**config.mk**
```make
export PLATFORM = asap7
export DESIGN_NAME = sd_cmd_engine
export DESIGN_NICKNAME = d
export VERILOG_FILES = /design/src/rtl/sd_cmd_engine.sv
export SDC_FILE = /design/constraint.sdc
export NUM_CORES = 1
export LEC_CHECK = 0
export ABC_CLOCK_PERIOD_IN_PS = 460
export BUFFER_PORTS_ARGS = -buffer_cell BUFx2_ASAP7_75t_R
export CAP_MARGIN = 10
export CORE_ASPECT_RATIO = 1.2
export CORE_MARGIN = 1.5
export CORE_UTILIZATION = 30
export CORNER = TC
export DETAILED_ROUTE_END_ITERATION = 8
export GPL_TIMING_DRIVEN = 0
export PLACE_DENSITY_LB_ADDON = 0.1
export SLEW_MARGIN = 20
export SYNTH_ARGS = -nofsm -noshare
export SYNTH_HDL_FRONTEND = slang
export SYNTH_SLANG_ARGS = --single-unit
```
**constraint.sdc**
```tcl
# times in ps, capacitances in fF
create_clock -name clk_host -period 460 [get_ports clk_host]
set_clock_uncertainty 5 [all_clocks]
set_input_delay 92 -clock clk_host [delete_from_list [all_inputs] [get_ports clk_host]]
set_output_delay 92 -clock clk_host [all_outputs]
set_load 2 [all_outputs]
```
**src/rtl/sd_cmd_engine.sv**
```systemverilog
// SD command-line engine: sends a 48-bit command frame on CMD, optionally
// receives a 48/136-bit response and flags CRC7, index and timeout errors.
// clk_SD is derived from clk_host; all logic runs in the clk_host domain.
module sd_cmd_engine #(
  parameter int unsigned CLK_DIV    = 4,
  parameter int unsigned NCR_MAX    = 64,
  parameter int unsigned NCC_CYCLES = 8
) (
  input  logic         clk_host,
  input  logic         reset_host,
  input  logic         new_command,
  input  logic [5:0]   cmd_index,
  input  logic [31:0]  cmd_argument,
  input  logic [1:0]   resp_type,
  output logic         busy,
  output logic         cmd_complete,
  output logic         cmd_index_error,
  output logic         cmd_crc_error,
  output logic         cmd_timeout_error,
  output logic [127:0] response,
  output logic         clk_SD,
  output logic         CMD_PIN_OUT,
  output logic         io_enable_cmd,
  input  logic         CMD_PIN_IN
);

  localparam logic [15:0] DivLast = 16'(CLK_DIV - 1);
  localparam logic [15:0] NcrLast = 16'(NCR_MAX - 1);
  localparam logic [15:0] NccLast = 16'(NCC_CYCLES - 1);

  typedef enum logic [2:0] {StIdle, StSend, StWaitResp, StRecv, StCheck, StNcc} state_e;

  state_e         state_q, state_d;
  logic [15:0]    div_q, cnt_q;
  logic           clk_sd_q, busy_q, cmd_complete_q;
  logic           idx_err_q, crc_err_q, to_err_q, pin_q, io_en_q;
  logic [127:0]   resp_q;
  logic [5:0]     idx_q;
  logic [1:0]     rtype_q;
  logic [39:0]    tx_sr_q;
  logic [6:0]     tx_crc_q, rx_crc_q;
  logic [127:0]   rx_sr_q;

  logic           div_wrap, fall_tick, rise_tick, accept, long_resp;
  logic           rx_shift, rx_crc_en, timeout;
  logic [15:0]    rx_last, rx_n;

  // Serial CRC7 step, polynomial x^7 + x^3 + 1
  function automatic logic [6:0] crc7_step(input logic [6:0] c, input logic b);
    logic fb;
    fb = b ^ c[6];
    return {c[5:0], 1'b0} ^ (fb ? 7'h09 : 7'h00);
  endfunction

  assign div_wrap  = (div_q == DivLast);
  assign fall_tick = div_wrap & clk_sd_q;
  assign rise_tick = div_wrap & ~clk_sd_q;
  assign accept    = (state_q == StIdle) && new_command && !busy_q;
  assign long_resp = (rtype_q == 2'b10);
  assign rx_last   = long_resp ? 16'd135 : 16'd47;
  // Start bit is taken in WAIT_RESP as received bit 0; RECV counts from 1
  assign rx_n      = (state_q == StWaitResp) ? 16'd0 : cnt_q;
  assign rx_shift  = rise_tick && ((state_q == StWaitResp && !CMD_PIN_IN) ||
                                   state_q == StRecv);
  assign rx_crc_en = long_resp ? (rx_n >= 16'd8 && rx_n <= 16'd127) : (rx_n <= 16'd39);
  assign timeout   = (state_q == StWaitResp) && rise_tick && CMD_PIN_IN &&
                     (cnt_q == NcrLast);

  assign busy              = busy_q;
  assign cmd_complete      = cmd_complete_q;
  assign cmd_index_error   = idx_err_q;
  assign cmd_crc_error     = crc_err_q;
  assign cmd_timeout_error = to_err_q;
  assign response          = resp_q;
  assign clk_SD            = clk_sd_q;
  assign CMD_PIN_OUT       = pin_q;
  assign io_enable_cmd     = io_en_q;

  // Free-running clk_SD divider
  always_ff @(posedge clk_host or negedge reset_host) begin
    if (!reset_host) begin
      div_q    <= '0;
      clk_sd_q <= 1'b0;
    end else if (div_wrap) begin
      div_q    <= '0;
      clk_sd_q <= ~clk_sd_q;
    end else begin
      div_q <= div_q + 16'd1;
    end
  end

  // State register
  always_ff @(posedge clk_host or negedge reset_host) begin
    if (!reset_host) state_q <= StIdle;
    else             state_q <= state_d;
  end

  // Next-state logic
  always_comb begin
    state_d = state_q;
    case (state_q)
      StIdle:     if (accept) state_d = StSend;
      StSend:     if (fall_tick && cnt_q == 16'd48) begin
                    state_d = (rtype_q == 2'b00) ? StNcc : StWaitResp;
                  end
      StWaitResp: if (rise_tick) begin
                    if (!CMD_PIN_IN)          state_d = StRecv;
                    else if (cnt_q == NcrLast) state_d = StNcc;
                  end
      StRecv:     if (rise_tick && cnt_q == rx_last) state_d = StCheck;
      StCheck:    state_d = StNcc;
      StNcc:      if (rise_tick && cnt_q == NccLast) state_d = StIdle;
      default:    state_d = StIdle;
    endcase
  end

  // Per-state tick counter: bits sent, NCR ticks, bits received, NCC ticks
  always_ff @(posedge clk_host or negedge reset_host) begin
    if (!reset_host) begin
      cnt_q <= '0;
    end else if (state_d != state_q) begin
      cnt_q <= (state_d == StRecv) ? 16'd1 : 16'd0;
    end else if ((state_q == StSend && fall_tick) ||
                 ((state_q == StWaitResp || state_q == StRecv || state_q == StNcc) &&
                  rise_tick)) begin
      cnt_q <= cnt_q + 16'd1;
    end
  end

  // Command latch, serialiser, deserialiser, result checks and status flags
  always_ff @(posedge clk_host or negedge reset_host) begin
    if (!reset_host) begin
      busy_q         <= 1'b0;
      cmd_complete_q <= 1'b0;
      idx_err_q      <= 1'b0;
      crc_err_q      <= 1'b0;
      to_err_q       <= 1'b0;
      resp_q         <= '0;
      pin_q          <= 1'b1;
      io_en_q        <= 1'b0;
      idx_q          <= '0;
      rtype_q        <= '0;
      tx_sr_q        <= '0;
      tx_crc_q       <= '0;
      rx_crc_q       <= '0;
      rx_sr_q        <= '0;
    end else begin
      cmd_complete_q <= 1'b0;
      if (accept) begin
        busy_q    <= 1'b1;
        idx_q     <= cmd_index;
        rtype_q   <= resp_type;
        tx_sr_q   <= {2'b01, cmd_index, cmd_argument};
        tx_crc_q  <= '0;
        rx_crc_q  <= '0;
        idx_err_q <= 1'b0;
        crc_err_q <= 1'b0;
        to_err_q  <= 1'b0;
      end
      if (state_q == StSend && fall_tick) begin
        if (cnt_q < 16'd40) begin
          io_en_q  <= 1'b1;
          pin_q    <= tx_sr_q[39];
          tx_sr_q  <= {tx_sr_q[38:0], 1'b0};
          tx_crc_q <= crc7_step(tx_crc_q, tx_sr_q[39]);
        end else if (cnt_q < 16'd47) begin
          pin_q    <= tx_crc_q[6];
          tx_crc_q <= {tx_crc_q[5:0], 1'b0};
        end else if (cnt_q == 16'd47) begin
          pin_q <= 1'b1;
        end else begin
          // End bit has completed: release the line
          pin_q   <= 1'b1;
          io_en_q <= 1'b0;
          if (rtype_q == 2'b00) cmd_complete_q <= 1'b1;
        end
      end
      if (rx_shift) begin
        rx_sr_q <= {rx_sr_q[126:0], CMD_PIN_IN};
        if (rx_crc_en) rx_crc_q <= crc7_step(rx_crc_q, CMD_PIN_IN);
      end
      if (timeout) begin
        to_err_q       <= 1'b1;
        cmd_complete_q <= 1'b1;
      end
      if (state_q == StCheck) begin
        cmd_complete_q <= 1'b1;
        if (long_resp) begin
          resp_q    <= {8'h00, rx_sr_q[127:8]};
          crc_err_q <= (rx_sr_q[7:1] != rx_crc_q);
        end else begin
          resp_q <= {96'h0, rx_sr_q[39:8]};
          if (rtype_q == 2'b01) begin
            crc_err_q <= (rx_sr_q[7:1] != rx_crc_q);
            idx_err_q <= (rx_sr_q[45:40] != idx_q);
          end
        end
      end
      if (state_q == StNcc && state_d == StIdle) busy_q <= 1'b0;
    end
  end

endmodule

```
# After elaboration in Yosys (flattened, before gate mapping)
# Cells that the tools add are included.
# Widths: inputs -> output; s select.
dict set report word_totals {
  out_inout_bits 136
  regBits 361
  wordCells 131
}
dict set report op_classes {
  n_bitwise 7
  order_cmp 5
  reduce_logical 27
  eq_ne 19
  muxes 53
  add_sub_neg 2
}
# op n
set op_table {}
lappend op_table {{$mux 120} 1}
lappend op_table {{$mux 40} 3}
lappend op_table {{$mux 16} 4}
lappend op_table {{$mux 7} 7}
lappend op_table {{$eq 16x6->1 const B} 3}
lappend op_table {{$add 16x1->16 const B} 2}
lappend op_table {{$lt 16x6->1 const B} 2}
lappend op_table {{$mux 1} 26}
lappend op_table {{$mux 3} 8}
lappend op_table {{$pmux 3 s6} 1}
lappend op_table {{$eq 16x2->1 const B} 1}
lappend op_table {{$eq 16x3->1 const B} 1}
lappend op_table {{$eq 16x8->1} 1}
lappend op_table {{$ge 16x4->1 const B} 1}
lappend op_table {{$le 16x6->1 const B} 1}
lappend op_table {{$le 16x7->1 const B} 1}
lappend op_table {{$logic_and 1x1->1} 14}
lappend op_table {{$xor 7x4->7} 2}
lappend op_table {{$eq 3x2->1 const B} 3}
lappend op_table {{$mux 4} 2}
lappend op_table {{$mux 8} 1}
lappend op_table {{$ne 7x7->1} 1}
lappend op_table {{$eq 3x3->1 const B} 2}
lappend op_table {{$logic_not 3->1} 2}
lappend op_table {{14 further kinds} 23}

# Depth between registers and ports, before layout
# Gate-level depths: netlist (run 1).
dict set report logic_depth {
  word_depth 9
  mapped_depth 9
}

# Worst setup path before layout (run 1)
# Ideal clock, no wire load.
dict set report synth_path {
  path_type {register to register}
  from {register div_q[0]}
  to {register div_q[15]}
  path_stages_with_launch 8
  t_required_ps 436.1
  setup_slack_ps 74.6
  arrival_ps 361.5
  setup_time_ps 18.9
  cell_sequence {DFFASRHQNx1 -> OR4x1 -> OR5x1 -> OR3x1 -> OR2x2 -> OR3x1 -> OR3x1 -> XOR2x2}
}
dict set report synth_between {
  elab_chain_len 2
  word_cells_on_any_way 3
}
# element line_no
set synth_lines {}
lappend synth_lines {{start: declaration} 34} ;# logic [15:0] div_q, cnt_q;
lappend synth_lines {{start signal: assignment} 88} ;# div_q <= div_q + 16'd1;
lappend synth_lines {{$add 16x1->16 / $eq 16x2->1 (equally long branches)} {88, 55}}
lappend synth_lines {{$mux 16 *} 84} ;# end else if (div_wrap) begin
# Mark *: on every way between the ends. The rest lies on a longest branch, timed or not.
# A chain may end at the register's enable or synchronous reset.

# Worst setup path in the final report (run 1)
dict set report layout_path {
  from {register cnt_q[9]}
  to {register cnt_q[6]}
}
dict set report layout_between {
  elab_chain_len 7
  word_cells_on_any_way 17
}
# element line_no
set layout_lines {}
lappend layout_lines {{start: declaration} 34}
lappend layout_lines {{start signal: assignment} 122} ;# cnt_q <= (state_d == StRecv) ? 16'd1 : 16'd0;
lappend layout_lines {{start signal: assignment} 126} ;# cnt_q <= cnt_q + 16'd1;
lappend layout_lines {{$eq 16x6->1} 108} ;# else if (cnt_q == NcrLast) state_d = StNcc;
lappend layout_lines {{$mux 3} 108}
lappend layout_lines {{$mux 3} 107} ;# if (!CMD_PIN_IN) state_d = StRecv;
lappend layout_lines {{$mux 3} 106} ;# StWaitResp: if (rise_tick) begin
lappend layout_lines {{$pmux 3 s6 *} 101} ;# case (state_q)
lappend layout_lines {{$ne 3x3->1 *} 121} ;# end else if (state_d != state_q) begin
lappend layout_lines {{$mux 16 / $reduce_bool 2->1 (equally long branches)} -}
# Marks and branches as above.

==> out/results.tsv, run 1 <==
metric	value	unit
ys_top_cells_by_count	DFFASRHQNx1 (353), INVx1 (184), AND2x2 (144)	
nets	2093	
cts_buffer_depth	3	
cts_resized	0	
layout_min_cycle_time	424	ps
rows	114	
cp_cell_sequence	AND4x1, AND3x1, AND5x1, AO21x1, OA21x2, AO31x2, BUFx2, AND4x2	
ys_ff_latch	353	
final_core_util	36.3	%
seqCellArea	134	um2
setup_viol	0	
path_class	reg -> reg	
cp.depth	8	
synth_top_area_cell	DFFASRHQNx1	
regToRegSetupSlack	36	ps
clkTransAtPathRegs	18	ps
swShare	26.5	%
grt_overflow	0	
yosysWarnings	1	
cts-root-buf	BUFx8	
synth.most_common_cell	DFFASRHQNx1	
via_count	15300	
drt-vias-per-instance	6.52	
initial_core_util	30.2	%
maxCapViolations	0	
numPortBuffers	171	
diodes	0	
synth_area_per_cell	0.161	um2
wl_per_cell	2.25	um
postSynthCellCount	1489	
dieWidth	28.8	um
fmax	2360	MHz
die-area	977	um2
rsz0062_at_grt	no	
peakVddDrop	4.02	mV
final_antenna_net_count	0	
crit_family	simple AND/OR/NAND/NOR gates	
p_clk_share	52.3	%
wirelength	5280	um
core_region_area	793	um2
worst_pin_slew	181	ps
hold_viol_final	0	
status	completed	
cellPowerDensity	4870	nW/um2
grt_pass1_wl	8270	um
yosysUniqueCellTypes	37	
grt_pass1_vias	14600	
route.m3.wl	2690	um
dr.pass1.iters	4	
async_reset_ff_share	100	%
worstSetupEndpointType	register	
p_comb_share	3.9	%
gp_congestion	0.538	
setup_slack	35.6	ps
intPower	1.03	mW
place_inst	2310	
sequentialPowerShare	43.7	%
slowest_stage	DFFASRHQNx1	
rr_worst_depth	8	
grt_max_degree	65	
timing_max_transition_violations_final	0	
ios	180	
wl_m4	331	um
worstSetupStartpoint	cnt_q[9]$_DFFE_PN0P_	
area_growth	20.1	%
crit_path_end	cnt_q[6]$_DFFE_PN0P_	
required	526	ps
setup.worst_path.start_class	register	
die_h	33.9	um
tritoncts	built	
clk_latency	95	ps
hp-class	in -> reg	
ys_seq_area_share	55.9	%
clkSinkCount	353	
layout.cells.non_filler	2351	
cp_slowest_stage_delay	82	ps
cts_setup_buffers	0	
hold_buffers	1	
timing.rr.start	cnt_q[9]$_DFFE_PN0P_	
cp.arrival	490	ps
dp_slack	41.8	ps
remaining_drc_errors	0	
grt_usage	6.46	%
r2r_end	cnt_q[6]$_DFFE_PN0P_	
drt_iter0_drc	338	
path_buf_inv	1	
multi_input_area	89.7	um2
hpwl	3940	um
critPathMaxFanout	10	
postSynth.topFlopCell	DFFASRHQNx1	
period_share	92.3	%
slew_headroom	43.3	%
fin_setup_tns	0	ps
switching_power	0.372	mW
m2_length	2130	um
synth_top_area_share	55.9	%
syn_area	239	um2
drive_gt1_share	28.2	%
p_leak	237	nW
numCtsBuffers	22	
fillers	3951	
synthTopCellsByArea	DFFASRHQNx1 (56%), AOI21x1 (6.4%), OAI21x1 (5.8%)	
htree_levels	1	
flip-flops by register name, indices dropped and copies added, names as in the netlist:
register	flops
rx_crc_q	7
CMD_PIN_OUT	1
cmd_crc_error	1
cmd_timeout_error	1
cmd_complete	1
clk_SD	1
busy	1
tx_crc_q	7
div_q	16
io_enable_cmd	1
cnt_q	16
rtype_q	2
state_q	3
rx_sr_q	128
idx_q	6
response	120
cmd_index_error	1
tx_sr_q	40
metal layers:
| layer | vias to the layer above | share of wire [%] | track usage [%] |
|---|---|---|---|
| M1 | 5705 | - | - |
| M4 | 107 | 6.3 | 1.44 |
| M6 | 0 | 0 | 0 |
| M5 | 0 | 2.4 | 1.16 |
| M2 | 8952 | 40 | 15.1 |
| M3 | 559 | 51 | 13.6 |
| M7 | - | 0 | 0 |
per-stage QoR:
step / instance area (um2) / hold WS, ps / power (mW)
floorplan: 255 / 48.9 / 0.652
global placement: 276 / 49.9 / 0.685
detailed placement: 278 / 50.7 / 0.683
CTS: 287 / 8.49 / 1.42
global route: 287 / 10.0 / 1.45
finish: 287 / 17.5 / 1.40
cell families (layout without fill, tap and decap cells):
| group | after synthesis | after routing | share of synthesized area [%] |
|---|---|---|---|
| AO/OA/AOI/OAI | 367 | 367 | 18.0 |
| flip-flops | 353 | 353 | 55.9 |
| buffers and inverters | 287 | 504 | 6.57 |
| AND/OR/NAND/NOR | 445 | 445 | 17.1 |
| other | 2 | 361 | 0.0366 |
| XOR/XNOR | 35 | 35 | 2.35 |
cell usage in the layout, fill, tap and decap left out, drive strengths merged, types with 2 or more instances in the layout:
| cell | netlist | layout |
|---|---|---|
| OR5 | 3 | 3 |
| OA211 | 10 | 10 |
| AND5 | 7 | 7 |
| XOR2 | 27 | 27 |
| TIELO | 1 | 8 |
| AO31 | 2 | 2 |
| OA21 | 45 | 45 |
| NOR2 | 8 | 8 |
| AND3 | 52 | 52 |
| NAND2 | 58 | 58 |
| OR4 | 9 | 9 |
| DFFASRHQN | 353 | 353 |
| BUF | 103 | 316 |
| OR3 | 116 | 116 |
| AO21 | 14 | 14 |
| AND2 | 144 | 144 |
| NOR3 | 4 | 4 |
| NAND3 | 4 | 4 |
| AO32 | 8 | 8 |
| TIEHI | 1 | 353 |
| INV | 184 | 188 |
| AO221 | 34 | 34 |
| OAI21 | 118 | 118 |
| AOI21 | 131 | 131 |
| XNOR2 | 8 | 8 |
| AND4 | 30 | 30 |
| OR2 | 10 | 10 |
worst reg2reg max path, stage delays in order, from the launching register on:
cell and delay (ps):
DFFASRHQNx1 82, AND4x1 51, AND3x1 42, AND5x1 45, AO21x1 31, OA21x2 32, AO31x2 34, BUFx2 39
AND4x2 41
cell type report:
| cell class | count | share of cell area (%) |
|---|---|---|
| plain buffers | 103 | 2.67 |
| multi-input cells | 847 | 31.2 |
| well taps | 286 | 2.90 |
| tie cells | 361 | 5.49 |
| flip-flops and latches | 353 | 46.6 |
| clock inverters | 4 | 0.117 |
| repair buffers | 177 | 5.16 |
| clock buffers | 36 | 3.10 |
| inverters | 184 | 2.80 |
power by group through the flow:
stage	Clock (mW)	Sequential (mW)	Combinational (mW)
finish	0.733	0.612	0.0551
global route	0.778	0.611	0.0601
CTS	0.751	0.613	0.0550
detailed placement	0	0.628	0.0548
global placement	0	0.636	0.0483
floorplan	0	0.629	0.0231
worst min path at each step:
stage                                      from  depth (start not counted)  slack [ps]               endpoint
final                          cmd_argument[28]                          2          17  tx_sr_q[28]$_DFF_PN0_
after global routing            cmd_argument[7]                          2          10   tx_sr_q[7]$_DFF_PN0_
after CTS                      cmd_argument[16]                          2           8  tx_sr_q[16]$_DFF_PN0_
after detailed placement  tx_crc_q[0]$_DFF_PN0_                          1          51  tx_crc_q[1]$_DFF_PN0_
after global placement    tx_sr_q[38]$_DFF_PN0_                          1          50  tx_sr_q[39]$_DFF_PN0_
after floorplan           tx_crc_q[0]$_DFF_PN0_                          1          49  tx_crc_q[1]$_DFF_PN0_
(Power assumes the default switching activity.)
==> inputs of run 2 (changes only) <==
Settings changed: BUFFER_PORTS_ARGS -buffer_cell BUFx2_ASAP7_75t_R to not set, DONT_BUFFER_PORTS set to 1.
==> run 2 against run 1 <==
Maximum frequency fell by 0.11%. Via count fell by 2.5%. Core utilization fell by 1.4 points. Setup slack got worse by 0.47 ps. Flip-flop and latch count did not move. Cell area fell by 3.8%. Non-clock buffer count fell by 136. Cell count fell by 5.9%. Critical path depth did not move.
==> out/results.tsv, run 2 (synthesis results as in run 1) <==
metric	value	unit	change
initial_core_util	30.2	%	unchanged
critPathMaxFanout	10		unchanged
worstSetupEndpointType	register		
diodes	0		unchanged
cts_buffer_depth	3		unchanged
dp_slack	40.1	ps	-1.68 ps
stdcell_area	276	um2	-3.8%
cp.arrival	495	ps	+4 ps
core_region_area	793	um2	unchanged
drt-vias-per-instance	6.75		+3.6%
slowest_stage	DFFASRHQNx1		
remaining_drc_errors	0		unchanged
grt_pass1_wl	8090	um	-2.2%
gp_congestion	0.543		+0.98%
worst_hold_slack	4.54	ps	-12.9 ps
fin_total_pwr	1.36	mW	-2.7%
timing_max_transition_violations_final	0		unchanged
wl_per_cell	2.40	um	+6.7%
final_core_util	34.9	%	-1.4 points
dr.pass1.iters	4		unchanged
status	completed		
clkTransAtPathRegs	17	ps	about the same
htree_levels	1		unchanged
maxCapViolations	0		unchanged
setup_viol	0		unchanged
drt_iter0_drc	383		+13%
via_count	14900		-2.5%
path_class	reg -> reg		
numPortBuffers	0		-100%
area_growth	15.5	%	
grt_max_degree	165		+150%
swShare	27.3	%	+0.81 points
final_antenna_net_count	0		unchanged
clkSinkCount	353		unchanged
largest_reg_flops	128		unchanged
place_inst	2136		-7.5%
required	530	ps	+4 ps
dieWidth	28.8	um	unchanged
period_share	92.4	%	+0.10 points
intPower	0.990	mW	-3.8%
fillers	3818		-3.4%
top_register	rx_sr_q		
fmax	2350	MHz	-0.11%
switching_power	0.373	mW	+0.27%
cts-root-buf	BUFx8		
grt_usage	6.40	%	-0.057 points
hp-class	in -> reg		
hpwl	3830	um	-2.7%
die_h	33.9	um	unchanged
nets	1957		-6.5%
layout.cells.non_filler	2213		-5.9%
wirelength	5310	um	+0.47%
fin_setup_tns	0	ps	unchanged
p_leak	218	nW	-8.2%
setup_slack	35.1	ps	-0.468 ps
grt_pass1_vias	13700		-6.1%
p_clk_share	51.2	%	-1.1 points
cp_cell_sequence	AND4x1, AND5x1, AND3x1, AO21x1, OA21x2, AO31x2, BUFx2, AND4x2		
peakVddDrop	2.94	mV	-27%
p_comb_share	3.8	%	about the same
cp_slowest_stage_delay	75	ps	-7 ps
cellPowerDensity	4930	nW/um2	+1.2%
grt_overflow	0		unchanged
hold_viol_final	0		unchanged
slew_headroom	26.4	%	-17 points
rsz0062_at_grt	no		
rows	114		unchanged
placed_area	264	um2	-5.0%
setup.worst_path.start_class	register		
ios	180		unchanged
die-area	977	um2	unchanged
clk_latency	97	ps	+3 ps
worst_pin_slew	235	ps	+54.0 ps
numCtsBuffers	22		unchanged
drive_gt1_share	23.1	%	-5.1 points
final_cell_mix	DFFASRHQNx1 (353), TIEHIx1 (353), INVx1 (184), AND2x2 (144), BUFx2 (141)		
tritoncts	built		
sequentialPowerShare	45.0	%	+1.3 points
layout_min_cycle_time	425	ps	+0.468 ps
[run 2: what timing repair did]
item                                   4_1_cts  5_1_grt
endpoints found under the hold margin      101       48
hold buffers                                34        3
setup buffers                                0        0
[run 2: power by group through the flow]
stage / clock network [mW] / logic, mW / registers, mW
after detailed placement: 0 / 0.0401 / 0.629
final: 0.698 / 0.0524 / 0.613
after global placement: 0 / 0.0232 / 0.630
after global routing: 0.745 / 0.0573 / 0.611
after floorplan: 0 / 0.0231 / 0.629
after CTS: 0.719 / 0.0492 / 0.613
[run 2: final cells by class]
type,instances,area [um2],area share [%]
Timing Repair Buffer,41,4.55,1.65
Clock buffer,32,8.03,2.91
Inverter,184,8.05,2.91
Tap cell,286,8.34,3.02
Multi-Input combinational cell,847,89.7,32.4
Clock inverter,6,0.525,0.190
Sequential cell,353,134,48.4
Buffer,103,7.67,2.77
Tie cell,361,15.8,5.71
[run 2: path summary, 6_finish.rpt]
kind	from	to	slack, ps	cells after the start
hold / removal	cmd_index[3]	idx_q[3]$_DFFE_PN0P_	5	2
hold reg to reg	tx_crc_q[0]$_DFF_PN0_	tx_crc_q[1]$_DFF_PN0_	46	1
min in group asynchronous	reset_host	response[19]$_DFFE_PN0P_	9	2
max in group asynchronous	reset_host	CMD_PIN_OUT$_DFFE_PN1P_	266	3
setup / recovery	div_q[4]$_DFF_PN0_	cnt_q[12]$_DFFE_PN0P_	35	8
setup reg to reg	div_q[4]$_DFF_PN0_	cnt_q[12]$_DFFE_PN0P_	35	8
[run 2: worst max-delay path: cells and delay by family, from the launching register on]
family | cells | cell delay [ps]
AOI/OAI and AO/OA | 3 | 101
and+or+nand+nor | 4 | 179
DFF | 1 | 75
buffers and inverters | 1 | 40
[run 2: per-layer routing]
layer  vias up  routed length (um)  track usage (%)
M5           0                 139             1.16
M2        8787                2100             14.7
M4         131                 384             1.77
M3         594                2690             13.5
M1        5431                   -                -
M6           0                   0                0
M7           -                   0                0
==> inputs of run 3 (changes only) <==
Settings changed: HOLD_SLACK_MARGIN set to 6.0, SETUP_SLACK_MARGIN set to 5.0.
==> run 3 against run 2 <==
Setup slack got worse by 0.71 ps. Combinational power increased by 2%. Cell count increased by 0.23%. Flip-flop and latch count unchanged. Cell area increased by 0.13%. Sequential share of layout area decreased by 0.064 points. Core utilization about the same. Global-route usage about the same. Critical path depth unchanged.
==> out/results.tsv, run 3 (synthesis results as in run 1) <==
metric	value	unit	change
slew_headroom	34.0	%	+7.6 points
fmax	2350	MHz	-0.17%
rsz0062_at_grt	no		
setup_viol	0		unchanged
crit_family	simple AND/OR/NAND/NOR gates		
drt_iter0_drc	369		-3.7%
dr.pass1.iters	4		unchanged
required	529	ps	about the same
numPortBuffers	0		unchanged
status	completed		
grt_pass1_wl	8100	um	about the same
switching_power	0.373	mW	about the same
nets	1962		+0.26%
peakVddDrop	2.94	mV	about the same
grt_max_degree	165		unchanged
grt_pass1_vias	13800		+0.28%
m2_length	2110	um	+0.76%
largest_reg_flops	128		unchanged
worstSetupEndpointType	register		
initial_core_util	30.2	%	unchanged
tritoncts	built		
dieWidth	28.8	um	unchanged
layout.cells.non_filler	2218		+0.23%
seqCellArea	134	um2	unchanged
layout_min_cycle_time	426	ps	+0.711 ps
multi_input_area	89.7	um2	unchanged
top_register	rx_sr_q		
intPower	0.990	mW	about the same
critPathMaxFanout	10		unchanged
fin_setup_tns	0	ps	unchanged
setup.worst_path.start_class	register		
place_inst	2136		unchanged
timing_max_transition_violations_final	0		unchanged
maxCapViolations	0		unchanged
clk_latency	97	ps	about the same
slowest_stage	DFFASRHQNx1		
final_antenna_net_count	0		unchanged
p_comb_share	3.9	%	about the same
p_leak	218	nW	+0.16%
cp.arrival	494	ps	about the same
route.m3.wl	2680	um	-0.11%
p_clk_share	51.2	%	about the same
remaining_drc_errors	0		unchanged
cellPowerDensity	4930	nW/um2	about the same
sequentialPowerShare	44.9	%	about the same
core_region_area	793	um2	unchanged
clkSinkCount	353		unchanged
via_count	15000		+0.20%
grt_usage	6.40	%	about the same
hold_viol_final	0		unchanged
gp_congestion	0.543		unchanged
fillers	3819		+0.026%
die_h	33.9	um	unchanged
hp-class	in -> reg		
drive_gt1_share	23.3	%	+0.20 points
cp_cell_sequence	AND4x1, AND5x1, AND3x1, AO21x1, OA21x2, AO31x2, BUFx2, AND4x2		
wirelength	5300	um	-0.17%
wl_m4	370	um	-3.6%
path_buf_inv	1		unchanged
grt_overflow	0		unchanged
htree_levels	1		unchanged
cts_buffer_depth	3		unchanged
path_class	reg -> reg		
clkTransAtPathRegs	17	ps	about the same
die-area	977	um2	unchanged
numCtsBuffers	22		unchanged
area_growth	15.7	%	
worst_pin_slew	211	ps	-24.2 ps
swShare	27.3	%	about the same
drt-vias-per-instance	6.75		about the same
ios	180		unchanged
rows	114		unchanged
cts-root-buf	BUFx8		
final_cell_mix	DFFASRHQNx1 (353), TIEHIx1 (353), INVx1 (184), BUFx2 (146), AND2x2 (144)		
wl_per_cell	2.39	um	-0.39%
cp_slowest_stage_delay	75	ps	about the same
period_share	92.5	%	+0.15 points
diodes	0		unchanged
hpwl	3830	um	unchanged
## run 3: layout make-up
cell class	instances	share of cell area, %
multi-input combinational	847	32.4
sequential	353	48.3
tap	286	3.01
timing repair buffer	46	1.77
clock inverter	6	0.190
buffer	103	2.77
inverter	184	2.91
tie	361	5.70
clock buffer	32	2.90
## run 3: worst paths after layout
check / start / end / slack (ps) / depth (start not counted)
max in group asynchronous: reset_host / CMD_PIN_OUT$_DFFE_PN1P_ / 258 / 3
setup reg to reg: div_q[4]$_DFF_PN0_ / cnt_q[12]$_DFFE_PN0P_ / 34 / 8
setup / recovery: div_q[4]$_DFF_PN0_ / cnt_q[12]$_DFFE_PN0P_ / 34 / 8
hold / removal: cmd_argument[14] / tx_sr_q[14]$_DFF_PN0_ / 17 / 2
hold reg to reg: tx_sr_q[32]$_DFF_PN0_ / tx_sr_q[33]$_DFF_PN0_ / 45 / 1
min in group asynchronous: reset_host / response[19]$_DFFE_PN0P_ / 24 / 2
## run 3: power by group through the flow
stage                     combinational [mW]  sequential (mW)  clock [mW]
after detailed placement              0.0401            0.629           0
after global routing                  0.0583            0.611       0.745
after floorplan                       0.0231            0.629           0
after global placement                0.0232            0.630           0
after CTS                             0.0510            0.613       0.719
final                                 0.0534            0.613       0.697
## run 3: routing by layer
layer	part of all wire (%)	global-route usage, %
M2	40	14.8
M3	51	13.5
M4	7.0	1.71
M5	2.5	1.12
M6	0	0
M7	0	0
## run 3: what timing repair did
item,4_1_cts,5_1_grt
hold buffers,42,0
setup buffers,0,0
endpoints found under the hold margin,109,0
## run 3: worst reg2reg max path, stage delays in order, from the launching register on
cell,delay (ps)
DFFASRHQNx1,75
AND4x1,41
AND5x1,52
AND3x1,46
AO21x1,35
OA21x2,32
AO31x2,35
BUFx2,40
AND4x2,41
## run 3: per-stage QoR
stage | power, mW | cell area [um2] | setup WS [ps] | utilization [%] | hold slack, ps
2_1_floorplan | 0.652 | 255 | 74.6 | - | 48.9
3_3_place_gp | 0.653 | 263 | 42.0 | 33.2 | 50.0
3_5_place_dp | 0.669 | 264 | 40.1 | 33.3 | 50.7
4_1_cts | 1.38 | 276 | 34.9 | 34.8 | 10.8
5_1_grt | 1.41 | 277 | 25.3 | 34.9 | 7.54
6_report | 1.36 | 277 | 34.4 | 34.9 | 16.7
